==> src/rtl/sha3_block_padder.sv <==
// SHA3 block padder: packs DATA_WIDTH-bit message words into one Keccak rate
// block, applies pad10*1 padding (domain 0x06, final 0x80) and hands complete
// blocks to the permutation core over a valid/ready handshake.
// Optional macro SHA3_PADDER_KECCAK_LEGACY_EN adds legacy_keccak (domain 0x01).
module sha3_block_padder #(
  parameter int unsigned DATA_WIDTH = 16,
  parameter int unsigned RATE_MAX   = 1152
) (
  input  logic                    ACLK,
  input  logic                    ARESETn,
  input  logic [DATA_WIDTH-1:0]   s_data,
  input  logic                    s_valid,
  input  logic                    s_last,
  input  logic [DATA_WIDTH/8-1:0] s_keep,
  input  logic [1:0]              sha_mode,
`ifdef SHA3_PADDER_KECCAK_LEGACY_EN
  input  logic                    legacy_keccak,
`endif
  output logic                    s_ready,
  output logic [RATE_MAX-1:0]     blk_data,
  output logic                    blk_valid,
  input  logic                    blk_ready,
  output logic                    blk_last,
  output logic [7:0]              blk_rate_bytes
);

  localparam int unsigned NB = DATA_WIDTH / 8;

  typedef enum logic [1:0] {S_IDLE, S_FILL, S_PAD, S_EMIT} state_t;

  function automatic logic [7:0] rate_of(input logic [1:0] mode);
    case (mode)
      2'd0:    return 8'd144;
      2'd1:    return 8'd136;
      2'd2:    return 8'd104;
      default: return 8'd72;
    endcase
  endfunction

  state_t                state_q, state_d;
  logic [RATE_MAX-1:0]   buf_q, buf_d;
  logic [7:0]            pos_q, pos_d;
  logic [7:0]            rate_q, rate_d;
  logic                  pad_pending_q, pad_pending_d;
  logic                  in_msg_q, in_msg_d;
  logic                  s_ready_q, s_ready_d;
  logic                  blk_valid_q, blk_valid_d;
  logic                  blk_last_q, blk_last_d;
`ifdef SHA3_PADDER_KECCAK_LEGACY_EN
  logic                  legacy_q, legacy_d;
`endif

  logic                  beat;
  logic                  found;
  logic [7:0]            rate_cur;
  logic [7:0]            k;
  logic [7:0]            nbytes;
  logic [8:0]            sum;
  logic [7:0]            dom;
  logic [DATA_WIDTH-1:0] data_m;
  logic [RATE_MAX-1:0]   beat_vec;
  logic [RATE_MAX-1:0]   pad_vec;

  assign s_ready        = s_ready_q;
  assign blk_data       = buf_q;
  assign blk_valid      = blk_valid_q;
  assign blk_last       = blk_last_q;
  assign blk_rate_bytes = rate_q;

  // Next-state, buffer packing and padding logic
  always_comb begin
    state_d       = state_q;
    buf_d         = buf_q;
    pos_d         = pos_q;
    rate_d        = rate_q;
    pad_pending_d = pad_pending_q;
    in_msg_d      = in_msg_q;
    s_ready_d     = s_ready_q;
    blk_valid_d   = blk_valid_q;
    blk_last_d    = blk_last_q;
`ifdef SHA3_PADDER_KECCAK_LEGACY_EN
    legacy_d      = legacy_q;
    dom           = legacy_q ? 8'h01 : 8'h06;
`else
    dom           = 8'h06;
`endif

    beat     = s_valid && s_ready_q;
    rate_cur = in_msg_q ? rate_q : rate_of(sha_mode);

    // Byte count of a last beat is the index of the lowest cleared keep bit
    k     = 8'(NB);
    found = 1'b0;
    for (int unsigned i = 0; i < NB; i++) begin
      if (!found && !s_keep[i]) begin
        k     = 8'(i);
        found = 1'b1;
      end
    end
    nbytes = s_last ? k : 8'(NB);
    sum    = {1'b0, pos_q} + {1'b0, nbytes};

    // Unused bytes are zeroed so the beat can simply be OR-ed into the
    // already-cleared region of the buffer above pos.
    data_m = '0;
    for (int unsigned i = 0; i < NB; i++) begin
      if (8'(i) < nbytes) data_m[i*8 +: 8] = s_data[i*8 +: 8];
    end
    beat_vec = RATE_MAX'(data_m) << {pos_q, 3'b000};
    pad_vec  = (RATE_MAX'(dom) << {pos_q, 3'b000})
             | (RATE_MAX'(8'h80) << {rate_q - 8'd1, 3'b000});

    case (state_q)
      S_IDLE: begin
        buf_d     = '0;
        pos_d     = '0;
        in_msg_d  = 1'b0;
        s_ready_d = 1'b1;
        state_d   = S_FILL;
      end
      S_FILL: begin
        if (beat) begin
          if (!in_msg_q) begin
            in_msg_d = 1'b1;
            rate_d   = rate_of(sha_mode);
`ifdef SHA3_PADDER_KECCAK_LEGACY_EN
            legacy_d = legacy_keccak;
`endif
          end
          buf_d = buf_q | beat_vec;
          pos_d = sum[7:0];
          if (sum == {1'b0, rate_cur}) begin
            state_d       = S_EMIT;
            s_ready_d     = 1'b0;
            blk_valid_d   = 1'b1;
            blk_last_d    = 1'b0;
            pad_pending_d = s_last;
          end else if (s_last) begin
            state_d   = S_PAD;
            s_ready_d = 1'b0;
          end
        end
      end
      S_PAD: begin
        buf_d       = buf_q | pad_vec;
        blk_valid_d = 1'b1;
        blk_last_d  = 1'b1;
        state_d     = S_EMIT;
      end
      S_EMIT: begin
        if (blk_ready) begin
          blk_valid_d = 1'b0;
          buf_d       = '0;
          pos_d       = '0;
          if (pad_pending_q) begin
            pad_pending_d = 1'b0;
            state_d       = S_PAD;
          end else if (blk_last_q) begin
            state_d = S_IDLE;
          end else begin
            s_ready_d = 1'b1;
            state_d   = S_FILL;
          end
        end
      end
      default: state_d = S_IDLE;
    endcase
  end

  // State and registered outputs, synchronous active-low reset
  always_ff @(posedge ACLK) begin
    if (!ARESETn) begin
      state_q       <= S_IDLE;
      buf_q         <= '0;
      pos_q         <= '0;
      rate_q        <= '0;
      pad_pending_q <= 1'b0;
      in_msg_q      <= 1'b0;
      s_ready_q     <= 1'b0;
      blk_valid_q   <= 1'b0;
      blk_last_q    <= 1'b0;
`ifdef SHA3_PADDER_KECCAK_LEGACY_EN
      legacy_q      <= 1'b0;
`endif
    end else begin
      state_q       <= state_d;
      buf_q         <= buf_d;
      pos_q         <= pos_d;
      rate_q        <= rate_d;
      pad_pending_q <= pad_pending_d;
      in_msg_q      <= in_msg_d;
      s_ready_q     <= s_ready_d;
      blk_valid_q   <= blk_valid_d;
      blk_last_q    <= blk_last_d;
`ifdef SHA3_PADDER_KECCAK_LEGACY_EN
      legacy_q      <= legacy_d;
`endif
    end
  end

endmodule

==> config.mk <==
export PLATFORM = ihp-sg13g2
export DESIGN_NAME = sha3_block_padder
export DESIGN_NICKNAME = d
export VERILOG_FILES = /design/src/rtl/sha3_block_padder.sv
export SDC_FILE = /design/constraint.sdc
export NUM_CORES = 2
export LEC_CHECK = 0
export BUFFER_PORTS_ARGS = -buffer_cell sg13g2_buf_2
export CAP_MARGIN = 20
export CORE_MARGIN = 20
export CORE_UTILIZATION = 59
export CTS_BUF_LIST = sg13g2_buf_16
export CTS_CLUSTER_DIAMETER = 100
export DETAILED_ROUTE_END_ITERATION = 16
export GPL_TIMING_DRIVEN = 0
export PLACE_DENSITY = 0.88
export SYNTH_ARGS = -nofsm -noshare
export SYNTH_HDL_FRONTEND = slang
export SYNTH_SLANG_ARGS = --single-unit
==> constraint.sdc <==
create_clock -name ACLK -period 5.33 [get_ports ACLK]
set_input_delay 1.599 -clock ACLK [delete_from_list [all_inputs] [get_ports ACLK]]
set_output_delay 1.599 -clock ACLK [all_outputs]
set_load 0.1 [all_outputs]
# After elaboration in Yosys (flattened, before gate mapping)
# Index checks and enable logic that the tools add are counted.
[op_classes] addsub=2 magnitude_cmp=2 eq_ne=12 n_shift=3 muxes=39 bitwise=3 n_reduce_logical=19
[op_table] cell="$pmux 1152 s4" n=1
[op_table] cell="$or 1152x1152->1152" n=3
[op_table] cell="$mux 1152" n=2
[op_table] cell="$shl 16x11->1152" n=1
[op_table] cell="$shl 3x11->1152 const A" n=1
[op_table] cell="$shl 8x11->1152 const A" n=1
[op_table] cell="$mux 8" n=7
[op_table] cell="$pmux 8 s3" n=2
[op_table] cell="$lt 1x8->1 const A" n=2
[op_table] cell="$mux 1" n=15
[op_table] cell="$mux 2" n=6
[op_table] cell="$ne 2x2->1 const B" n=5
[op_table] cell="$add 8x8->9" n=1
[op_table] cell="$eq 9x8->1" n=1
[op_table] cell="$reduce_and 3->1" n=3
[op_table] cell="$pmux 2 s4" n=1
[op_table] cell="$reduce_and 4->1" n=2
[op_table] cell="$sub 8x1->8 const B" n=1
[op_table] cell="$eq 2x2->1 const B" n=3
[op_table] cell="$pmux 1 s2" n=3
[op_table] cell="$pmux 1 s3" n=2
[op_table] cell="$reduce_and 2->1" n=3
[op_table] cell="$reduce_and 6->1" n=1
[op_table] cell="$reduce_bool 2->1" n=3
[op_table] cell="other kinds (6)" n=10
[totals] reg_bits=1175 in_bits=25 output_inout_bits=1163 word_cells=89

# Longest topological paths before layout
[logic_depth] word_depth=10 mapped_depth=12 depth_no_buf=7

# Worst setup path before layout
# Ideal clock, no wire load.
[synth_timing] path_kind="input -> register" from="input port s_keep[0]" to="register pad_pending_q" setup_time_ps=118 arrival_time_ps=2703 t_required_ps=5212 slack_ps=2509 path_stages=10 path_buffers=3 cell_sequence="buf_4 o21ai_1 buf_2 a21oi_2 and2_1 buf_4 mux2_1 nor3_2 nand4_1 mux2_1"
[synth_via] elab_chain_cells=7 elab_cells_between_ends=8 classes_between="add/sub: 1; eq/ne: 2; mux: 3; reduce/logical: 2"
[synth_rtl] element="start, declared" line_no="14" source="input logic [DATA_WIDTH/8-1:0] s_keep,"
[synth_rtl] element="$mux 2 / $logic_and 1x1->1 (equally long branches)" line_no="95" source="if (!found && !s_keep[i]) begin"
[synth_rtl] element="$mux 8 (*)" line_no="95"
[synth_rtl] element="$mux 8 (*)" line_no="100" source="nbytes = s_last ? k : 8'(NB);"
[synth_rtl] element="$add 8x8->9 (*)" line_no="101" source="sum = {1'b0, pos_q} + {1'b0, nbytes};"
[synth_rtl] element="$eq 9x8->1 (*)" line_no="132" source="if (sum == {1'b0, rate_cur}) begin"
[synth_rtl] element="$ne 2x2->1 (no source line) (*)"
[synth_rtl] element="$reduce_and 4->1 (no source line) (*)"
[synth_rtl] element="end signal, assigned" line_no="190" source="pad_pending_q <= pad_pending_d;"
[synth_rtl] element="end, declared" line_no="44" source="logic pad_pending_q, pad_pending_d;"
# Mark *: on every way between the ends. The rest lies on a longest branch, timed or not.
# A chain may end at the register's enable or synchronous reset.

# Worst setup path in the final report
[layout_timing] from="input port s_keep[0]" to="register buf_q[147] (netlist: blk_data[147])"
[layout_via] elab_chain_cells=9 elab_cells_between_ends=12 classes_between="order compare: 2; shift: 1; mux: 7; bitwise: 1; reduce/logical: 1"
[layout_rtl] element="$mux 2 / $logic_and 1x1->1 (equally long branches)" line_no="95"
[layout_rtl] element="$mux 8 (*)" line_no="95"
[layout_rtl] element="$mux 8 (*)" line_no="100"
[layout_rtl] element="$lt 1x8->1" line_no="107" source="if (8'(i) < nbytes) data_m[i*8 +: 8] = s_data[i*8 +: 8];"
[layout_rtl] element="$mux 8" line_no="107"
[layout_rtl] element="$shl 16x11->1152 (*)" line_no="109" source="beat_vec = RATE_MAX'(data_m) << {pos_q, 3'b000};"
[layout_rtl] element="$or 1152x1152->1152 (*)" line_no="130" source="buf_d = buf_q | beat_vec;"
[layout_rtl] element="$mux 1152 (*)" line_no="122" source="if (beat) begin"
[layout_rtl] element="$pmux 1152 s4 (*)" line_no="113" source="case (state_q)"
[layout_rtl] element="end signal, assigned" line_no="187" source="buf_q <= buf_d;"
[layout_rtl] element="end, declared" line_no="41" source="logic [RATE_MAX-1:0] buf_q, buf_d;"
# Mark *: on every way between the ends. The rest lies on a longest branch, timed or not. The select of a mux whose other input is x is not followed.

==> results.py <==
metrics = {
    "outcome": {
        "outcome": "finished, violations left",
        "violations": "fanout limit",
    },
    "floorplanning": {
        "dieWidth_um": 440,
        "rows": 105,
        "n_tap_cell": 0,
        "fp.coreArea_um2": 159000,
        "fp.dieH_um": 440,
        "dieArea_um2": 193000,
        "io_pins": 1188,
        "start_util": 0.595,
    },
    "placed_design": {
        "io_buffers": 1180,
        "hpwl_um": 317000,
        "gp_congestion": 0.664,
    },
    "final_layout": {
        "antenna_cells": 0,
        "syn_to_final_growth_pct": 33.4,
        "drive_above_1_share": 0.223,
        "layout.nets": 8277,
    },
    "clocking": {
        "htree_levels": 5,
        "clockBufferDepth": 4,
        "holdBufCountCts": 0,
        "ctsResizeCount": 0,
        "clock_latency_ns": 0.43,
        "cts_root_buf": "buf_16",
        "clkTransAtPathRegs_ns": 0.02,
        "tritoncts": "built",
        "cts.sinks": 1175,
        "cts_setup_buffers": 0,
        "numCtsBuffers": 196,
    },
    "pwr": {
        "fin_total_pwr_mw": 21.4,
        "p_comb_frac": 0.038,
        "p_leak_nw": 3050,
        "clock_power_share": 0.404,
        "sw_frac_of_total": 0.170,
        "power_density_nw_per_um2": 170,
        "power_switching_mw": 3.64,
        "internal_power_mw": 17.8,
        "vdd.ir_drop.worst_mv": 6.35,
        "power_frac_seq": 0.558,
    },
    "min_path": {
        "hold_start": "blk_data[1133]",
        "hold_depth": 2,
        "hold_path_class": "register to register",
        "hold_end": "blk_data[1133]",
    },
    "logic_synthesis": {
        "ys_ff_latch": 1175,
        "synthesis.area_um2": 94300,
        "netlist_instances": 5316,
        "ys_seq_area_frac": 0.610,
        "synthDistinctLibCells": 37,
        "ys_warn_count": 1,
        "synth_area_per_cell_um2": 17.7,
        "synth_ff_type": "dfrbpq_1",
    },
    "worst_setup_path": {
        "worstSetupEndpointType": "register",
        "cp_common_cell": "buf_4",
        "crit_required_ns": 5.62,
        "arrival_ns": 4.36,
        "r2r_start": "pos_q[3]",
        "worstPathMaxFanout": 8,
        "rr_worst_depth": 14,
        "cp_top_family": "buffers and inverters",
        "reg2reg_to": "blk_data[477]",
        "worst-setup-path-type": "input port to register",
        "crit_slowest_cell": "buf_1",
        "path_cells": "buf_4 -> nand2b_1 -> buf_4 -> buf_1 -> buf_4 -> buf_1 -> nand2_1 -> o21ai_1 -> buf_4 -> buf_1 -> buf_4 -> buf_1 -> a21oi_1 -> nor2_1",
        "cp-start-kind": "input port",
        "critPathBufInv": 9,
        "regToRegSetupSlack_ns": 1.62,
        "crit_path_max_incr_delay_ns": 0.43,
    },
    "timing": {
        "max_freq_mhz": 246,
        "rsz0062_at_grt": "no",
        "slew_violations": 0,
        "setup_tns_ns": 0,
        "fin_crit_ns": 4.07,
        "drv_fanout": 1,
        "finClkSkew_ns": 0.0140,
        "setup_violations": 0,
        "period_share": 0.764,
        "maxSlewHeadroom": 0.704,
        "final_hold_viol_count": 0,
        "worst-slew-pin-transition_ns": 0.743,
    },
    "drt": {
        "dr_wl_metal3_um": 163000,
        "drt_iter0_drc": 8320,
        "wl_metal4_um": 81300,
        "vias": 58900,
        "drc": 0,
        "wl_per_cell_um": 49.4,
        "drtAntennaViolNets": 0,
        "first_pass_iters": 6,
        "vias_per_cell": 7.13,
        "wirelength_um": 408000,
        "wl_metal2_um": 155000,
    },
    "grt": {
        "grt_max_degree": 17,
        "grt_pass1_wl_um": 539000,
        "grt_overflow": 0,
        "antenna_found_initial": 0,
        "grt_pass1_vias": 53300,
        "track_usage": 0.261,
    },
    "job": {
        "drv_cap": 0,
    },
}
==> Yosys cell counts, types with 2 or more instances <==
cell	n	area, um2
a21o_1	21	267
a21oi_1	951	8630
a21oi_2	3	43.5
a221oi_1	144	2090
a22oi_1	178	1930
and2_1	94	853
and3_1	11	140
and4_1	2	29.0
buf_1	275	2000
buf_2	243	2200
buf_4	95	1380
buf_8	13	307
dfrbpq_1	1175	57600
inv_1	51	278
inv_2	4	29.0
mux2_1	7	127
nand2_1	248	1800
nand2_2	20	218
nand2b_1	25	227
nand3_1	63	572
nand3b_1	5	63.5
nand4_1	15	163
nor2_1	1178	8550
nor2_2	59	642
nor2b_1	30	272
nor3_1	91	826
nor3_2	12	196
nor4_1	13	142
nor4_2	5	109
o21ai_1	256	2320
or2_1	12	109
or3_1	5	63.5
xnor2_1	8	116
==> cells in the final DEF (no fill, tap or decap), types with 21 or more instances in the layout <==
master	instances
buf_2	1423
nor2_1	1178
dfrbpq_1	1175
tiehi	1175
a21oi_1	951
buf_1	659
o21ai_1	256
nand2_1	248
buf_16	209
a22oi_1	178
a221oi_1	144
buf_4	95
and2_1	94
nor3_1	91
nand3_1	63
nor2_2	59
inv_1	52
nor2b_1	30
nand2b_1	25
a21o_1	21
==> worst max path at each step <==
stage	from	to	slack [ns]	cells past startpoint
2_1_floorplan	s_keep[0]	pad_pending_q	2.51	10
3_3_place_gp	s_valid	blk_data[375]	2.02	11
3_5_place_dp	s_keep[0]	blk_data[854]	0.96	14
4_1_cts	s_keep[0]	blk_data[854]	1.43	14
5_1_grt	s_keep[0]	blk_data[854]	1.27	14
6_report	s_keep[0]	blk_data[147]	1.26	14
==> kinds of logic (layout without fill, tap and decap cells) <==
| kind of cell | after synthesis | after routing | synth area share |
|---|---|---|---|
| multiplexers | 7 | 7 | 0.00135 |
| other | 1 | 1175 | 0.0000770 |
| AND/OR/NAND/NOR | 1890 | 1890 | 0.159 |
| XOR/XNOR | 9 | 9 | 0.00139 |
| flip-flops | 1175 | 1175 | 0.610 |
| buffers and inverters | 681 | 2455 | 0.0657 |
| AO/OA/AOI/OAI | 1553 | 1553 | 0.162 |
==> through the flow <==
step                      instance area (um2)  setup WS (ns)  hold WS, ns   util  instances
final                                  126000           1.26        0.279  0.794       8264
after global routing                   126000           1.27        0.286  0.794       8264
after CTS                              126000           1.43        0.279  0.794       8263
after detailed placement               116000          0.965        0.272  0.734       8053
after global placement                 114000           2.02        0.269  0.716       7670
after floorplan                        103000           2.51        0.363      -       6490
==> power by group through the flow <==
stage / Combinational [mW] / Sequential [mW] / Clock, mW
finish: 0.814 / 12.0 / 8.67
global route: 0.837 / 12.0 / 8.81
CTS: 0.734 / 12.0 / 8.50
detailed placement: 0.724 / 12.1 / 0
global placement: 0.623 / 12.1 / 0
floorplan: 0.365 / 12.1 / 0
==> worst min-delay path, cell delays in order (launching register included) <==
cell and delay [ns]:
dfrbpq_1 0.17, a21oi_1 0.04, nor2_1 0.03
==> state kept, by name, indices dropped and copies added, names as in the netlist <==
register,cells
blk_last,1
blk_rate_bytes,8
pad_pending_q,1
state_q,2
blk_valid,1
s_ready,1
in_msg_q,1
pos_q,8
blk_data,1152
==> metal layers <==
layer / vias up / global-route usage / share of wire
Metal5: - / 0.0127 / 0.023
Metal4: 666 / 0.126 / 0.20
Metal3: 6715 / 0.377 / 0.40
Metal2: 27900 / 0.556 / 0.38
Metal1: 23700 / - / -
==> area by class of cell <==
| class | count | area, um2 |
|---|---|---|
| sequential | 1175 | 57600 |
| fill | 5746 | 32700 |
| multi-input combinational | 3459 | 30500 |
| timing repair buffer | 1564 | 13500 |
| clock buffer | 209 | 9480 |
| tie | 1175 | 8530 |
| buffer | 626 | 5890 |
| inverter | 55 | 307 |
| clock inverter | 1 | 5.44 |
(Power assumes the default switching activity.)
